===== config.mk =====
export PLATFORM = ihp-sg13g2
export DESIGN_NAME = fll_acquisition_controller
export DESIGN_NICKNAME = d
export VERILOG_FILES = /design/src/rtl/fll_acquisition_controller.sv
export SDC_FILE = /design/constraint.sdc
export NUM_CORES = 1
export LEC_CHECK = 0
export BUFFER_PORTS_ARGS = -buffer_cell sg13g2_buf_1
export CAP_MARGIN = 5
export CORE_UTILIZATION = 35
export DETAILED_ROUTE_END_ITERATION = 7
export RECOVER_POWER = 100
export REMOVE_ABC_BUFFERS = 1
export SYNTH_ARGS = -nofsm -noshare
export SYNTH_HDL_FRONTEND = slang
export SYNTH_SLANG_ARGS = --single-unit

===== constraint.sdc =====
create_clock -name clk -period 3.9 [get_ports clk]
set_clock_uncertainty 0.1 [all_clocks]
set_input_delay 0.39 -clock clk [delete_from_list [all_inputs] [get_ports clk]]
set_output_delay 0.39 -clock clk [all_outputs]
set_load 0.03 [all_outputs]

===== src/rtl/fll_acquisition_controller.sv =====
// FLL acquisition controller: sweeps the NCO word, pulls in on detect, tracks in lock.
// Latency: freq_word/freq_valid register one cycle after an accepted err sample.
// Backpressure: err_ready is low only in IDLE; no internal buffering.
module fll_acquisition_controller #(
  parameter int FreqWidth       = 24,
  parameter int FreqLimit       = 4194304,
  parameter int SweepStep       = 4096,
  parameter int DetectThreshold = 256,
  parameter int LockThreshold   = 32,
  parameter int UnlockThreshold = 128,
  parameter int LockCount       = 16,
  parameter int UnlockCount     = 8,
  parameter int PullInTimeout   = 1024,
  parameter int AcqShift        = 6,
  parameter int TrackShift      = 2
) (
  input  logic                        clk,
  input  logic                        rst,
  input  logic                        enable,
  input  logic signed [11:0]          err,
  input  logic                        err_valid,
  output logic                        err_ready,
  output logic signed [FreqWidth-1:0] freq_word,
  output logic                        freq_valid,
  output logic                        locked,
  output logic [1:0]                  state
);

  localparam int W2 = FreqWidth + 2;
  localparam int CntMax = (PullInTimeout > LockCount)
                          ? ((PullInTimeout > UnlockCount) ? PullInTimeout : UnlockCount)
                          : ((LockCount > UnlockCount) ? LockCount : UnlockCount);
  localparam int CntW = $clog2(CntMax + 1);

  localparam logic signed [W2-1:0] LimP  = W2'(FreqLimit);
  localparam logic signed [W2-1:0] LimN  = -LimP;
  localparam logic signed [W2-1:0] StepW = W2'(SweepStep);
  localparam logic [CntW-1:0] LockCnt    = CntW'(LockCount);
  localparam logic [CntW-1:0] UnlockCnt  = CntW'(UnlockCount);
  localparam logic [CntW-1:0] TmoCnt     = CntW'(PullInTimeout);
  localparam logic [CntW-1:0] CntOne     = CntW'(1);
  localparam logic [CntW-1:0] CntZero    = '0;

  typedef enum logic [1:0] {
    S_IDLE  = 2'd0,
    S_SWEEP = 2'd1,
    S_PULL  = 2'd2,
    S_LOCK  = 2'd3
  } state_t;

  state_t                 r_state, w_state_nxt;
  logic [FreqWidth-1:0]   r_fw, w_fw_nxt;
  logic                   r_fv, w_fv_nxt;
  logic                   r_dir, w_dir_nxt;   // 0 = sweeping upward
  logic [CntW-1:0]        r_lock_cnt, w_lock_nxt;
  logic [CntW-1:0]        r_tmo_cnt, w_tmo_nxt;
  logic [CntW-1:0]        r_unl_cnt, w_unl_nxt;

  logic                   w_acc;
  logic [11:0]            w_abs;
  logic signed [W2-1:0]   w_fw_ext, w_err_ext;
  logic signed [W2-1:0]   w_acq_sat, w_trk_sat, w_swp_sum, w_swp_sat;
  logic                   w_swp_over;
  logic [CntW-1:0]        w_lock_inc, w_tmo_inc, w_unl_inc;

  function automatic logic signed [W2-1:0] f_sat(input logic signed [W2-1:0] v);
    if (v > LimP)      f_sat = LimP;
    else if (v < LimN) f_sat = LimN;
    else               f_sat = v;
  endfunction

  // Magnitude is 12-bit unsigned so -2048 maps to 2048 rather than wrapping.
  assign w_abs      = err[11] ? (~err + 12'd1) : err;
  assign w_acc      = err_valid && (r_state != S_IDLE);
  assign w_fw_ext   = {{2{r_fw[FreqWidth-1]}}, r_fw};
  assign w_err_ext  = {{(W2-12){err[11]}}, err};
  assign w_acq_sat  = f_sat(w_fw_ext + (w_err_ext <<< AcqShift));
  assign w_trk_sat  = f_sat(w_fw_ext + (w_err_ext <<< TrackShift));
  assign w_swp_sum  = r_dir ? (w_fw_ext - StepW) : (w_fw_ext + StepW);
  assign w_swp_over = (w_swp_sum > LimP) || (w_swp_sum < LimN);
  assign w_swp_sat  = f_sat(w_swp_sum);
  assign w_lock_inc = r_lock_cnt + CntOne;
  assign w_tmo_inc  = r_tmo_cnt + CntOne;
  assign w_unl_inc  = r_unl_cnt + CntOne;

  // State, frequency word and counters register; rst discards any pending update.
  always_ff @(posedge clk) begin
    if (rst) begin
      r_state    <= S_IDLE;
      r_fw       <= '0;
      r_fv       <= 1'b0;
      r_dir      <= 1'b0;
      r_lock_cnt <= '0;
      r_tmo_cnt  <= '0;
      r_unl_cnt  <= '0;
    end else begin
      r_state    <= w_state_nxt;
      r_fw       <= w_fw_nxt;
      r_fv       <= w_fv_nxt;
      r_dir      <= w_dir_nxt;
      r_lock_cnt <= w_lock_nxt;
      r_tmo_cnt  <= w_tmo_nxt;
      r_unl_cnt  <= w_unl_nxt;
    end
  end

  // Next state and datapath; only accepted samples move the word or counters.
  always_comb begin
    w_state_nxt = r_state;
    w_fw_nxt    = r_fw;
    w_fv_nxt    = 1'b0;
    w_dir_nxt   = r_dir;
    w_lock_nxt  = r_lock_cnt;
    w_tmo_nxt   = r_tmo_cnt;
    w_unl_nxt   = r_unl_cnt;
    if (!enable) begin
      // Abort wins over any sample accepted this cycle.
      w_state_nxt = S_IDLE;
      w_fw_nxt    = '0;
      w_dir_nxt   = 1'b0;
      w_lock_nxt  = CntZero;
      w_tmo_nxt   = CntZero;
      w_unl_nxt   = CntZero;
    end else begin
      case (r_state)
        S_IDLE: begin
          w_state_nxt = S_SWEEP;
          w_fw_nxt    = '0;
          w_dir_nxt   = 1'b0;
          w_lock_nxt  = CntZero;
          w_tmo_nxt   = CntZero;
          w_unl_nxt   = CntZero;
        end
        S_SWEEP: begin
          if (w_acc) begin
            w_fv_nxt = 1'b1;
            if (w_abs >= 12'(DetectThreshold)) begin
              // Detecting sample applies the pull-in update instead of a step.
              w_state_nxt = S_PULL;
              w_fw_nxt    = w_acq_sat[FreqWidth-1:0];
              w_lock_nxt  = CntZero;
              w_tmo_nxt   = CntZero;
              w_unl_nxt   = CntZero;
            end else begin
              // A step landing exactly on the limit is legal; only overshoot reverses.
              w_fw_nxt = w_swp_sat[FreqWidth-1:0];
              if (w_swp_over) w_dir_nxt = ~r_dir;
            end
          end
        end
        S_PULL: begin
          if (w_acc) begin
            w_fv_nxt   = 1'b1;
            w_fw_nxt   = w_acq_sat[FreqWidth-1:0];
            w_lock_nxt = (w_abs <= 12'(LockThreshold)) ? w_lock_inc : CntZero;
            w_tmo_nxt  = w_tmo_inc;
            // Lock is checked first so it wins a same-sample timeout.
            if ((w_abs <= 12'(LockThreshold)) && (w_lock_inc == LockCnt)) begin
              w_state_nxt = S_LOCK;
              w_lock_nxt  = CntZero;
              w_tmo_nxt   = CntZero;
              w_unl_nxt   = CntZero;
            end else if (w_tmo_inc == TmoCnt) begin
              w_state_nxt = S_SWEEP;
              w_lock_nxt  = CntZero;
              w_tmo_nxt   = CntZero;
              w_unl_nxt   = CntZero;
            end
          end
        end
        default: begin
          if (w_acc) begin
            w_fv_nxt  = 1'b1;
            w_fw_nxt  = w_trk_sat[FreqWidth-1:0];
            w_unl_nxt = (w_abs > 12'(UnlockThreshold)) ? w_unl_inc : CntZero;
            if ((w_abs > 12'(UnlockThreshold)) && (w_unl_inc == UnlockCnt)) begin
              w_state_nxt = S_PULL;
              w_lock_nxt  = CntZero;
              w_tmo_nxt   = CntZero;
              w_unl_nxt   = CntZero;
            end
          end
        end
      endcase
    end
  end

  // Outputs decoded from registered state and datapath.
  always_comb begin
    err_ready  = (r_state != S_IDLE);
    locked     = (r_state == S_LOCK);
    state      = r_state;
    freq_word  = r_fw;
    freq_valid = r_fv;
  end

endmodule


---- Word level (Yosys, flattened, before mapping) ----
Cells that the tools add are included.
word-level totals
  register bits after elaboration ......... 61
  input bits .............................. 16
  output and inout bits ................... 29
  logic and storage cells ................. 101
cells by class
  add/sub/neg operators ................... 8
  magnitude comparators ................... 9
  eq/ne operators ......................... 12
  muxes and demuxes ....................... 46
  bitwise gates (word level) .............. 3
  reductions and logical operators ........ 16
operators with widths
  cell                                                   number
  2-to-1 mux 24 bit                                      10
  2-to-1 mux 11 bit                                      17
  one-hot mux 11 bit (3 select lines)                    3
  one-hot mux 24 bit (3 select lines)                    1
  > comparator 25 x 24 -> 1 bit (second input constant)  2
  < comparator 25 x 23 -> 1 bit (second input constant)  2
  adder 11 x 1 -> 11 bit (second input constant)         3
  > comparator 26 x 24 -> 1 bit (second input constant)  1
  < comparator 26 x 23 -> 1 bit (second input constant)  1
  2-to-1 mux 26 bit                                      1
  adder 24 x 14 -> 25 bit                                1
  adder 24 x 14 -> 25 bit (second input constant)        1
  adder 24 x 18 -> 25 bit                                1
  subtractor 24 x 14 -> 25 bit (second input constant)   1
  2-to-1 mux 2 bit                                       7
  adder 12 x 1 -> 12 bit (second input constant)         1
  >= comparator 12 x 9 -> 1 bit (second input constant)  1
  > comparator 12 x 8 -> 1 bit (second input constant)   1
  <= comparator 12 x 6 -> 1 bit (second input constant)  1
  2-to-1 mux 12 bit                                      1
  NOT 12 bit                                             1
  == test 11 bit (second input constant)                 1
  == test 11 x 4 -> 1 bit (second input constant)        1
  == test 11 x 5 -> 1 bit (second input constant)        1
  other kinds (19)                                       33

---- Logic depth before layout (Yosys ltp) ----
Gate-level depths: netlist of run 1.
  depth in word-level cells ............... 9
  depth in mapped cells ................... 18
  depth with buffers taken out ............ 13

---- Worst setup path before layout of run 1 ----
Ideal clock, no wire load.
  kind .................................... input to register
  start point ............................. input port err[7]
  end point ............................... register r_fw[14], in the netlist freq_word[14]
  library setup time ...................... 126 ps
  data arrival time ....................... 2235 ps
  data required time ...................... 3674 ps
  path slack .............................. 1439 ps
  cell stages on the path ................. 18
  path buffers ............................ 5
  path through ............................ buf_4 -> or2_1 -> buf_2 -> nand2_1 -> a221oi_1 -> nor2b_1 -> buf_4 -> mux2_1 -> a221oi_1 -> nand3_1 -> or4_1 -> nor4_1 -> a21o_1 -> buf_8 -> buf_8 -> o21ai_1 -> and2_1 -> a21oi_1
on the way
  cells in the longest elaborated chain, start to end .. 7
  elaborated cells on any way between the ends .. 19
  classes of those cells .................. add/sub: 3; order compare: 5; mux: 10; bitwise: 1
ends and longest elaborated chain
  what                                                                     RTL line  RTL
  from (decl)                                                              20        input logic signed [11:0] err,
  adder 24 x 18 -> 25 bit or NOT 12 bit (tied branches)                    77, 73
  < comparator 25 x 23 -> 1 bit or adder 12 x 1 -> 12 bit (tied branches)  68, 73
  2-to-1 mux 24 bit or 2-to-1 mux 12 bit (tied branches)                   68, 73
  2-to-1 mux 24 bit or >= comparator 12 x 9 -> 1 bit (tied branches)       67, 137
  2-to-1 mux 24 bit                                                        137       if (w_abs >= 12'(DetectThreshold)) begin
  2-to-1 mux 24 bit                                                        135       if (w_acc) begin
  one-hot mux 24 bit (3 select lines) (*)                                  125       case (r_state)
  to (signal assigned)                                                     98        r_fw <= w_fw_nxt;
  to (decl)                                                                52        logic [FreqWidth-1:0] r_fw, w_fw_nxt;
Every way passes the cells marked *; elsewhere a longest branch is shown, timed or not. The select of a mux whose other input is x is not followed.
A chain may end at the register's enable or synchronous reset.

---- Worst setup path in the final report of run 1 ----
  start point ............................. register r_fw[7], in the netlist freq_word[7]
  end point ............................... register r_fw[4], in the netlist freq_word[4]
on the way
  cells in the longest elaborated chain, start to end .. 8
  elaborated cells on any way between the ends .. 22
  classes of those cells .................. add/sub: 4; order compare: 6; mux: 12
ends and longest elaborated chain
  what                                                                     RTL line  RTL
  adder 24 x 14 -> 25 bit or subtractor 24 x 14 -> 25 bit (tied branches)  79        assign w_swp_sum = r_dir ? (w_fw_ext - StepW) : (w_fw_ext + StepW);
  2-to-1 mux 26 bit                                                        79
  < comparator 26 x 23 -> 1 bit                                            68        else if (v < LimN) f_sat = LimN;
  2-to-1 mux 24 bit                                                        68
  2-to-1 mux 24 bit                                                        67        if (v > LimP) f_sat = LimP;
  2-to-1 mux 24 bit                                                        137
  2-to-1 mux 24 bit                                                        135
  one-hot mux 24 bit (3 select lines) (*)                                  125
Marked as above.

==> run_results.csv, run 1 <==
group,metric,value,unit
timing,worst_slew_pin_slew,0.550,ns
timing,setup-tns-final,0,ns
layout,area_growth_syn_to_layout,8.25,%
route,wl_per_cell,26.6,µm
route,drc,0,
critical_path,timing.rr.start,"freq_word[7]",
min_path,whs_endpoint,"r_tmo_cnt[10]",
clocking,clockRootBuffer,"buf_8",
power,p_int,0.00157,W
grt,grt_pass1_vias,7384,
die,die_area,50700,µm²
route,drtIter0Drc,640,
min_path,hold_depth,2,
timing,hold_viol_final,0,
placement,portBuffers,44,
power,p_leak,1380,nW
clocking,cts_buffers,17,
layout,nNetsFinal,1156,
critical_path,critPathKind,"flop to flop",
critical_path,rrSetupSlack,0.64,ns
clocking,postCtsSetupBuffers,0,
clocking,clock_latency,0.30,ns
timing,setup_viol,0,
layout,antennaDiodeCount,0,
power,irDropWorstVdd,5850,µV
synthesis,synth_cell_types,39,
timing,drv_fanout,1,
grt,grt_start_max_net_pins,17,
critical_path,reg2reg_depth,14,
power,clkPwrFrac,42.3,%
synthesis,synth.area.mux_share,1.74,%
clocking,h-tree-depth,4,
placement,gp_congestion,0.542,
status,failed_checks,"max-fanout violations",
placement,dp_slack,0.569,ns
die,taps,0,
layout,final_cells,1141,
timing,period_share,83.5,%
critical_path,cp.arrival,3.34,ns
synthesis,syn_inst,1036,
timing,rsz0062_at_grt,"false",
route,vias_per_cell,6.70,
die,core,35100,µm²
grt,antenna_found_initial,0,
clocking,tritoncts,"done",
placement,dpl.cell_count,1121,
grt,track_usage,7.97,%
timing,period_needed,3.26,ns
synthesis,ys_seq_elements,61,
synthesis,synth_compound_area_share,24.2,%
critical_path,endpoint_kind,"flop",
synthesis,syn_area,12600,µm²
route,dr_wl_metal4,1.56,mm
timing,max_freq,307,MHz
clocking,clk_pin_slew_worst_paths,0.03,ns
critical_path,path_max_fanout,8,
power,pwr-share-comb,14.8,%
power,p_switching,0.000446,W
timing,slew_headroom,78.1,%
power,p_per_area,147,nW/µm²
route,wl_metal2,14.4,mm
die,die_width,225,µm
critical_path,r2r-end,"freq_word[4]",
timing,holdWs,0.178,ns
synthesis,synth_xor_area_share,8.03,%
critical_path,startpoint_type,"flop",
route,wl_metal3,14.4,mm
power,finalPower,0.00202,W
route,wirelength,30.4,mm
synthesis,synth.yosys.seq_area_share,23.6,%
grt,grt-ovfl-total,0,
layout,layout-drive-gt1-share,2.37,%
route,ant_nets,0,
synthesis,avgSynthCellArea,12.2,µm²
grt,grt_first_pass_wirelength,47.9,mm
synthesis,synth_comb_area_leader,"simple AND/OR/NAND/NOR gates",
power,swShare,22.1,%
synthesis,synth-simple-area-share,32.3,%
die,die_h,225,µm
synthesis,yosysWarnings,1,
min_path,hold_class,"flop to flop",
die,io_pins,45,
clocking,cts_buffer_depth,2,
status,outcome,"finished with violations",
power,seqPwrFrac,42.8,%
job,drv_cap,0,
route,firstDrtPassIters,4,
clocking,cts.sinks,61,
die,rows,49,
die,initial_core_util,36.0,%
placement,place.detailed.hpwl,24.6,mm
timing,slew_viol_final,0,
clocking,cts_hold_buf,0,
min_path,worstHoldStart,"r_tmo_cnt[10]",
critical_path,required,3.98,ns
timing,setup_slack,0.644,ns
route,dr_total_vias,7649,
clocking,cts_resized,0,
power by group through the flow:
stage          registers (W)  clock network, W  logic (W)
2_1_floorplan       0.000883                 0   0.000181
3_3_place_gp        0.000871                 0   0.000290
3_5_place_dp        0.000871                 0   0.000291
4_1_cts             0.000864          0.000871   0.000293
5_1_grt             0.000865          0.000900   0.000327
6_report            0.000864          0.000854   0.000299
placed cells by master, fill, tap and decap left out, drive strengths merged:
cell      n
nor2b    31
and4      5
nor3     38
tiehi    61
or4       6
buf     145
a21o     33
nand2    71
or3      11
a21oi    84
nand4    21
and3     11
nor4     18
or2      18
nand2b   22
xor2     27
inv      40
mux2     12
a221oi   29
nor2    118
a22oi    45
dfrbpq   61
nand3    31
nand3b    9
xnor2    43
o21ai   105
and2     46
cells by family (layout without fill, tap and decap cells):
group | count (synthesis) | count (layout)
and+or+nand+nor | 456 | 456
AOI/OAI and AO/OA | 296 | 296
buffers and inverters | 140 | 185
xor gates and xnor gates | 70 | 70
DFF | 61 | 61
muxes | 12 | 12
other | 1 | 61
stage by stage:
| stage | instance area, µm² | utilization [%] |
|---|---|---|
| 4_1_cts | 13700 | 39.1 |
| 2_1_floorplan | 12000 | - |
| 3_5_place_dp | 13000 | 36.9 |
| 5_1_grt | 13700 | 39.0 |
| 3_3_place_gp | 13000 | 36.9 |
| 6_report | 13700 | 39.0 |
state kept, by name, summed over array words and instances, names as in the netlist:
signal and flops:
freq_valid 1, freq_word 24, r_dir 1, r_lock_cnt 11, r_tmo_cnt 11, r_unl_cnt 11, state 2
synthesized netlist by cell type (all sizes together):
master | count | share of area, %
dfrbpq | 61 | 24
xor2 | 27 | 3.1
or2 | 18 | 1.3
nand2 | 71 | 4.2
xnor2 | 43 | 4.9
tiehi | 1 | 0.057
and3 | 11 | 1.1
a221oi | 29 | 3.3
and2 | 46 | 3.3
nor3 | 38 | 2.8
inv | 37 | 1.7
buf | 103 | 8.3
and4 | 5 | 0.57
nand3 | 31 | 2.2
nand3b | 9 | 0.90
nor2b | 31 | 2.2
a21oi | 84 | 6.2
nor4 | 18 | 1.6
a21o | 33 | 3.3
or3 | 11 | 1.1
mux2 | 12 | 1.7
nand2b | 22 | 1.6
o21ai | 105 | 7.5
or4 | 6 | 0.69
nor2 | 118 | 6.9
a22oi | 45 | 3.9
nand4 | 21 | 1.8
per-layer routing:
metal / track usage [%] / vias up / share of wire, %
Metal2: 19.1 / 3581 / 47
Metal3: 13.3 / 252 / 47
Metal4: 0.173 / 2 / 5.1
Metal1: - / 3814 / -
Metal5: 0 / - / 0.013
final cells by class:
class                           instances  area [µm²]
Multi-Input combinational cell        834        8350
Sequential cell                        61        2990
Inverter                               37         214
Clock buffer                           17         749
Tie cell                               61         443
Timing Repair Buffer                  128         929
Fill cell                            2342       21400
Clock inverter                          3        16.3
how the worst max path moves through the flow:
| stage | start | endpoint | slack [ns] | depth (start not counted) |
|---|---|---|---|---|
| after global placement | err[5] | freq_word[19] | 0.62 | 17 |
| after global routing | freq_word[7] | freq_word[4] | 0.39 | 14 |
| final | freq_word[7] | freq_word[4] | 0.64 | 14 |
| after CTS | freq_word[8] | freq_word[18] | 0.77 | 16 |
| after floorplan | freq_word[10] | freq_word[6] | 1.25 | 13 |
| after detailed placement | err[5] | freq_word[19] | 0.57 | 17 |
critical path, cell delays in order (launching register included):
cell	delay, ns
dfrbpq_1	0.24
buf_1	0.19
nor2_1	0.09
o21ai_1	0.23
a21o_1	0.21
a21oi_1	0.16
nor4_1	0.18
nand2b_1	0.16
buf_1	0.20
mux2_1	0.22
a22oi_1	0.10
a21oi_1	0.10
a221oi_1	0.48
a21oi_1	0.30
a21o_1	0.17
Note: power is estimated with default switching activity, not from simulation.
==> run 2, diff against run 1 <==
ABC_AREA = 1   (was not set)
clock period = 2.7 ns   (was 3.9 ns; I/O delays follow)
==> run 2 against run 1 <==
Against the previous run: the flow still finishes with violations (max-fanout violations); critical endpoint is now freq_word[1]; critical path depth rose by 12; combinational power rose by 32%; sequential cell count did not move; highest routed layer is now Metal4; count of clock-buffer cells in the layout did not move.
==> run_results.csv, run 2 <==
group,metric,value,unit
grt,grt_pass1_vias,5897,
critical_path,reg2reg_depth,26,
min_path,worstHoldStart,"err_valid",
route,dr_total_vias,5924,
power,finalPower,0.00292,W
grt,grt-ovfl-total,0,
critical_path,startpoint_type,"flop",
synthesis,yosys.cell_count.top_type,"nand2_1",
layout,layout-drive-gt1-share,13.2,%
grt,antenna_found_initial,0,
layout,multi_input_area,6670,µm²
placement,gp_congestion,0.474,
job,drv_cap,0,
power,p_leak,1180,nW
timing,slew_headroom,87.7,%
synthesis,ys_seq_elements,61,
die,die_h,211,µm
route,drtIter0Drc,340,
die,initial_core_util,35.5,%
synthesis,yosysWarnings,1,
synthesis,avgSynthCellArea,11.8,µm²
clocking,clockRootBuffer,"buf_8",
clocking,cts.sinks,61,
die,rows,46,
critical_path,critPathKind,"flop to flop",
synthesis,syn_area,10800,µm²
route,drc,0,
timing,worst_slew_pin_slew,0.308,ns
power,p_per_area,235,nW/µm²
min_path,hold_class,"primary input to flop",
grt,grt_start_max_net_pins,17,
route,wl_per_cell,20.8,µm
critical_path,crit_path_frequent_cell,"nand2_2",
grt,busiest_layer,"Metal2",
clocking,cts_hold_buf,0,
die,taps,0,
grt,track_usage,6.79,%
clocking,tritoncts,"done",
critical_path,path_max_fanout,5,
layout,final_cell_area,12400,µm²
clocking,clk_pin_slew_worst_paths,0.03,ns
route,ant_nets,0,
clocking,cts_buffer_depth,2,
timing,max_freq,401,MHz
die,die_width,211,µm
synthesis,synthTopCellsByCount,"nand2_1, inv_1, nor2_1",
die,io_pins,45,
route,wirelength,22.4,mm
route,firstDrtPassIters,4,
grt,metal2_usage,16.2,%
timing,slew_viol_final,0,
timing,setup_viol,0,
status,outcome,"finished with violations",
synthesis,synth_cell_types,35,
placement,placed_cell_area,11400,µm²
timing,drv_fanout,1,
layout,fill_cells,1993,
layout,largest_reg_flops,24,
status,failed_checks,"max-fanout violations",
layout,ff_latch_area,3000,µm²
critical_path,cp.arrival,2.57,ns
clocking,h-tree-depth,4,
grt,metal4_usage,0.538,%
synthesis,synth_area_leader_cell,"dfrbpq_1",
die,die_area,44500,µm²
critical_path,required,2.78,ns
grt,grt_first_pass_wirelength,35.4,mm
synthesis,syn_inst,919,
placement,portBuffers,44,
layout,layout_commonest_cell,"nand2_1",
min_path,hold_depth,2,
timing,setup-tns-final,0,ns
synthesis,synth_area_leaders,"dfrbpq_1, nand2_1, nor2_1",
timing,period_share,92.3,%
critical_path,slowest_delay,0.20,ns
critical_path,rrSetupSlack,0.21,ns
critical_path,timing.rr.start,"freq_word[6]",
critical_path,r2r-end,"freq_word[1]",
placement,place.detailed.hpwl,17.8,mm
grt,metal3_usage,11.0,%
die,core,30500,µm²
timing,hold_viol_final,0,
timing,rsz0062_at_grt,"true",
layout,antennaDiodeCount,0,
layout,mostFrequentLayoutCells,"nand2_1, buf_1, inv_1",
critical_path,crit_slowest_cell,"dfrbpq_2",
clocking,clock_latency,0.30,ns
min_path,whs_endpoint,"freq_valid",
route,vias_per_cell,5.48,
synthesis,synth.yosys.seq_area_share,27.6,%
layout,nNetsFinal,1096,
synthesis,synth_ff_type,"dfrbpq_1",
clocking,cts_buffers,17,
timing,period_needed,2.49,ns
layout,area_growth_syn_to_layout,15.0,%
synthesis,synth_top_area_share,27.6,%
power,irDropWorstVdd,7780,µV
critical_path,endpoint_kind,"flop",
run 2: through the flow:
step / cells / hold WS (ns) / setup slack, ns / utilization [%]
2_1_floorplan: 939 / 0.158 / 0.282 / -
3_3_place_gp: 1039 / 0.172 / -0.0653 / 37.5
3_5_place_dp: 1039 / 0.174 / -0.0925 / 37.5
4_1_cts: 1059 / 0.0741 / 0.0623 / 40.0
5_1_grt: 1081 / 0.0888 / -0.0278 / 40.9
6_report: 1081 / 0.0824 / 0.209 / 40.9
run 2: logic make-up after synthesis:
group	after synthesis	synth area share [%]
simple gates	499	39.4
buf+inv	145	11.2
compound gates	143	12.3
xor+xnor	70	9.39
flops	61	27.6
other cells	1	0.0671
run 2: worst max path at each step:
stage | startpoint | to | slack (ns)
after floorplan | r_dir | freq_word[0] | 0.28
final | freq_word[6] | freq_word[1] | 0.21
after CTS | r_dir | freq_word[10] | 0.06
after global placement | err[1] | freq_word[17] | -0.07
after global routing | freq_word[6] | freq_word[9] | -0.03
after detailed placement | err[0] | freq_word[19] | -0.09
run 2: per-layer routing:
metal / up-vias / wire [µm]
Metal3: 123 / 9900
Metal2: 2579 / 11600
Metal1: 3222 / -
Metal4: 0 / 944
Metal5: - / 0
run 2: report_power, final:
group	switching (W)	internal, W	total [W]
Sequential	0.0000168	0.00125	0.00127
Combinational	0.000260	0.000136	0.000396
Clock	0.000368	0.000889	0.00126
run 2: timing repair:
item	in CTS	in global routing
setup buffers	0	23
setup endpoints to repair	0	42
gates resized for setup	0	30
run 2: area by class of cell:
type                       count  area share, %
tie                           61           3.56
clock buffer                  17           6.02
inverter                     105           4.91
timing repair buffer         122           7.71
clock inverter                 3          0.131
multi-input combinational    712           53.6
sequential                    61           24.1
run 2: critical path, delay by kind of cell (launching register included):
kind | cells | cell delay, ns
flip-flops | 1 | 0.20
AO/OA/AOI/OAI | 1 | 0.15
AND/OR/NAND/NOR | 24 | 1.82
buffers and inverters | 1 | 0.10
==> run 3, diff against run 2 <==
RECOVER_POWER = not set   (was 100)
==> run 3 against run 2 <==
Against the previous run: the run still ends with max-fanout violations unresolved; fmax about the same; first-iteration DRC count grew 3.2%; global-route usage stayed put; count of clock-buffer cells in the layout unchanged; worst setup slack barely moved; combinational power is essentially flat; total power is essentially flat; die area unchanged; largest power group unchanged.
==> run_results.csv, run 3 (synthesized netlist as in run 2, its figures left out) <==
group,metric,value,unit
route,firstDrtPassIters,4,
status,failed_checks,"max-fanout violations",
timing,slew_viol_final,0,
critical_path,required,2.78,ns
status,outcome,"finished with violations",
timing,rsz0062_at_grt,"true",
placement,portBuffers,44,
power,p_switching,0.000644,W
layout,layout-drive-gt1-share,13.5,%
power,irDropWorstVdd,7780,µV
critical_path,path_max_fanout,5,
critical_path,startpoint_type,"flop",
route,wirelength,22.5,mm
power,seqPwrFrac,43.5,%
critical_path,cpLargestDelayFamily,"simple AND/OR/NAND/NOR gates",
critical_path,slowest_delay,0.20,ns
timing,period_share,92.3,%
layout,area_growth_syn_to_layout,15.1,%
critical_path,endpoint_kind,"flop",
layout,mostFrequentLayoutCells,"nand2_1, buf_1, inv_1",
critical_path,cp.arrival,2.57,ns
grt,grt_pass1_vias,5897,
route,drtIter0Drc,351,
clocking,clk_pin_slew_worst_paths,0.03,ns
clocking,h-tree-depth,4,
clocking,cts_buffer_depth,2,
power,pwr-share-comb,13.5,%
clocking,cts.sinks,61,
placement,place.detailed.hpwl,17.8,mm
grt,grt_start_max_net_pins,17,
layout,antennaDiodeCount,0,
die,core,30500,µm²
route,vias_per_cell,5.48,
placement,dp_slack,-0.0925,ns
grt,grt_first_pass_wirelength,35.4,mm
clocking,cts_buffers,17,
die,initial_core_util,35.5,%
layout,final_util,40.9,%
power,p_leak,1180,nW
timing,slew_headroom,87.8,%
timing,drv_fanout,1,
power,p_per_area,235,nW/µm²
grt,track_usage,6.79,%
timing,hold_viol_final,0,
power,clkPwrFrac,43.0,%
layout,nNetsFinal,1096,
route,drc,0,
min_path,hold_class,"primary input to flop",
job,drv_cap,0,
critical_path,crit_slowest_cell,"dfrbpq_2",
layout,layout_commonest_cell,"nand2_1",
clocking,clock_latency,0.30,ns
grt,grt-ovfl-total,0,
critical_path,crit_buf_inv,1,
die,die_h,211,µm
timing,worst_slew_pin_slew,0.307,ns
die,die_width,211,µm
placement,gp_congestion,0.474,
route,ant_nets,0,
route,wl_per_cell,20.8,µm
grt,antenna_found_initial,0,
critical_path,crit_path_frequent_cell,"nand2_2",
die,die_area,44500,µm²
timing,max_freq,401,MHz
layout,fill_cells,1991,
clocking,clockRootBuffer,"buf_8",
clocking,cts_hold_buf,0,
timing,setup_viol,0,
die,io_pins,45,
route,dr_total_vias,5925,
die,rows,46,
power,swShare,22.0,%
power,p_int,0.00228,W
timing,period_needed,2.49,ns
die,taps,0,
layout,largest_reg_flops,24,
clocking,tritoncts,"done",
critical_path,critPathKind,"flop to flop",
timing,setup_slack,0.209,ns
-- run 3: worst register-to-register path: cells and delay by family (launching register included) --
kind                   cells  stage delay (ns)
AND/OR/NAND/NOR           24             1.82
AO/OA/AOI/OAI              1             0.15
buffers and inverters      1             0.10
flip-flops                 1             0.20
-- run 3: path summary, 6_finish.rpt --
kind | startpoint | to | slack, ns | cells after the start
worst max register to register | freq_word[6] | freq_word[1] | 0.21 | 26
worst min register to register | r_tmo_cnt[10] | r_tmo_cnt[10] | 0.18 | 1
worst min-delay path | err_valid | freq_valid | 0.09 | 2
worst max-delay path | freq_word[6] | freq_word[1] | 0.21 | 26
-- run 3: area by class of cell --
class,instances,area [µm²],share of cell area [%]
Sequential cell,61,3000,24.1
Multi-Input combinational cell,712,6680,53.6
Timing Repair Buffer,122,962,7.72
Clock inverter,3,16.3,0.131
Inverter,105,611,4.91
Tie cell,61,443,3.55
Clock buffer,17,749,6.02
-- run 3: power groups by stage --
stage / combinational, W / sequential [W] / clock, W
after floorplan: 0.000257 / 0.00129 / 0
after global placement: 0.000376 / 0.00128 / 0
after detailed placement: 0.000378 / 0.00128 / 0
after CTS: 0.000380 / 0.00127 / 0.00128
after global routing: 0.000443 / 0.00127 / 0.00132
final: 0.000396 / 0.00127 / 0.00126
-- run 3: what timing repair did --
action                     in CTS  in global routing
setup buffers                   0                 23
setup endpoints to repair       0                 42
gates resized for setup         0                 30
-- run 3: per-stage QoR --
stage / hold slack, ns / instance area [µm²] / instances / total power, W / setup TNS, ns
2_1_floorplan: 0.158 / 10600 / 939 / 0.00155 / 0
3_3_place_gp: 0.172 / 11400 / 1039 / 0.00166 / -0.426
3_5_place_dp: 0.174 / 11400 / 1039 / 0.00166 / -0.628
4_1_cts: 0.0741 / 12200 / 1059 / 0.00293 / 0
5_1_grt: 0.0888 / 12500 / 1081 / 0.00303 / -0.223
6_report: 0.0877 / 12500 / 1081 / 0.00292 / 0
-- run 3: per-layer routing --
layer,track usage [%],wire (µm),vias up
Metal1,-,-,3224
Metal2,16.2,11600,2582
Metal3,11.0,9900,119
Metal4,0.538,918,0
Metal5,0,0,-
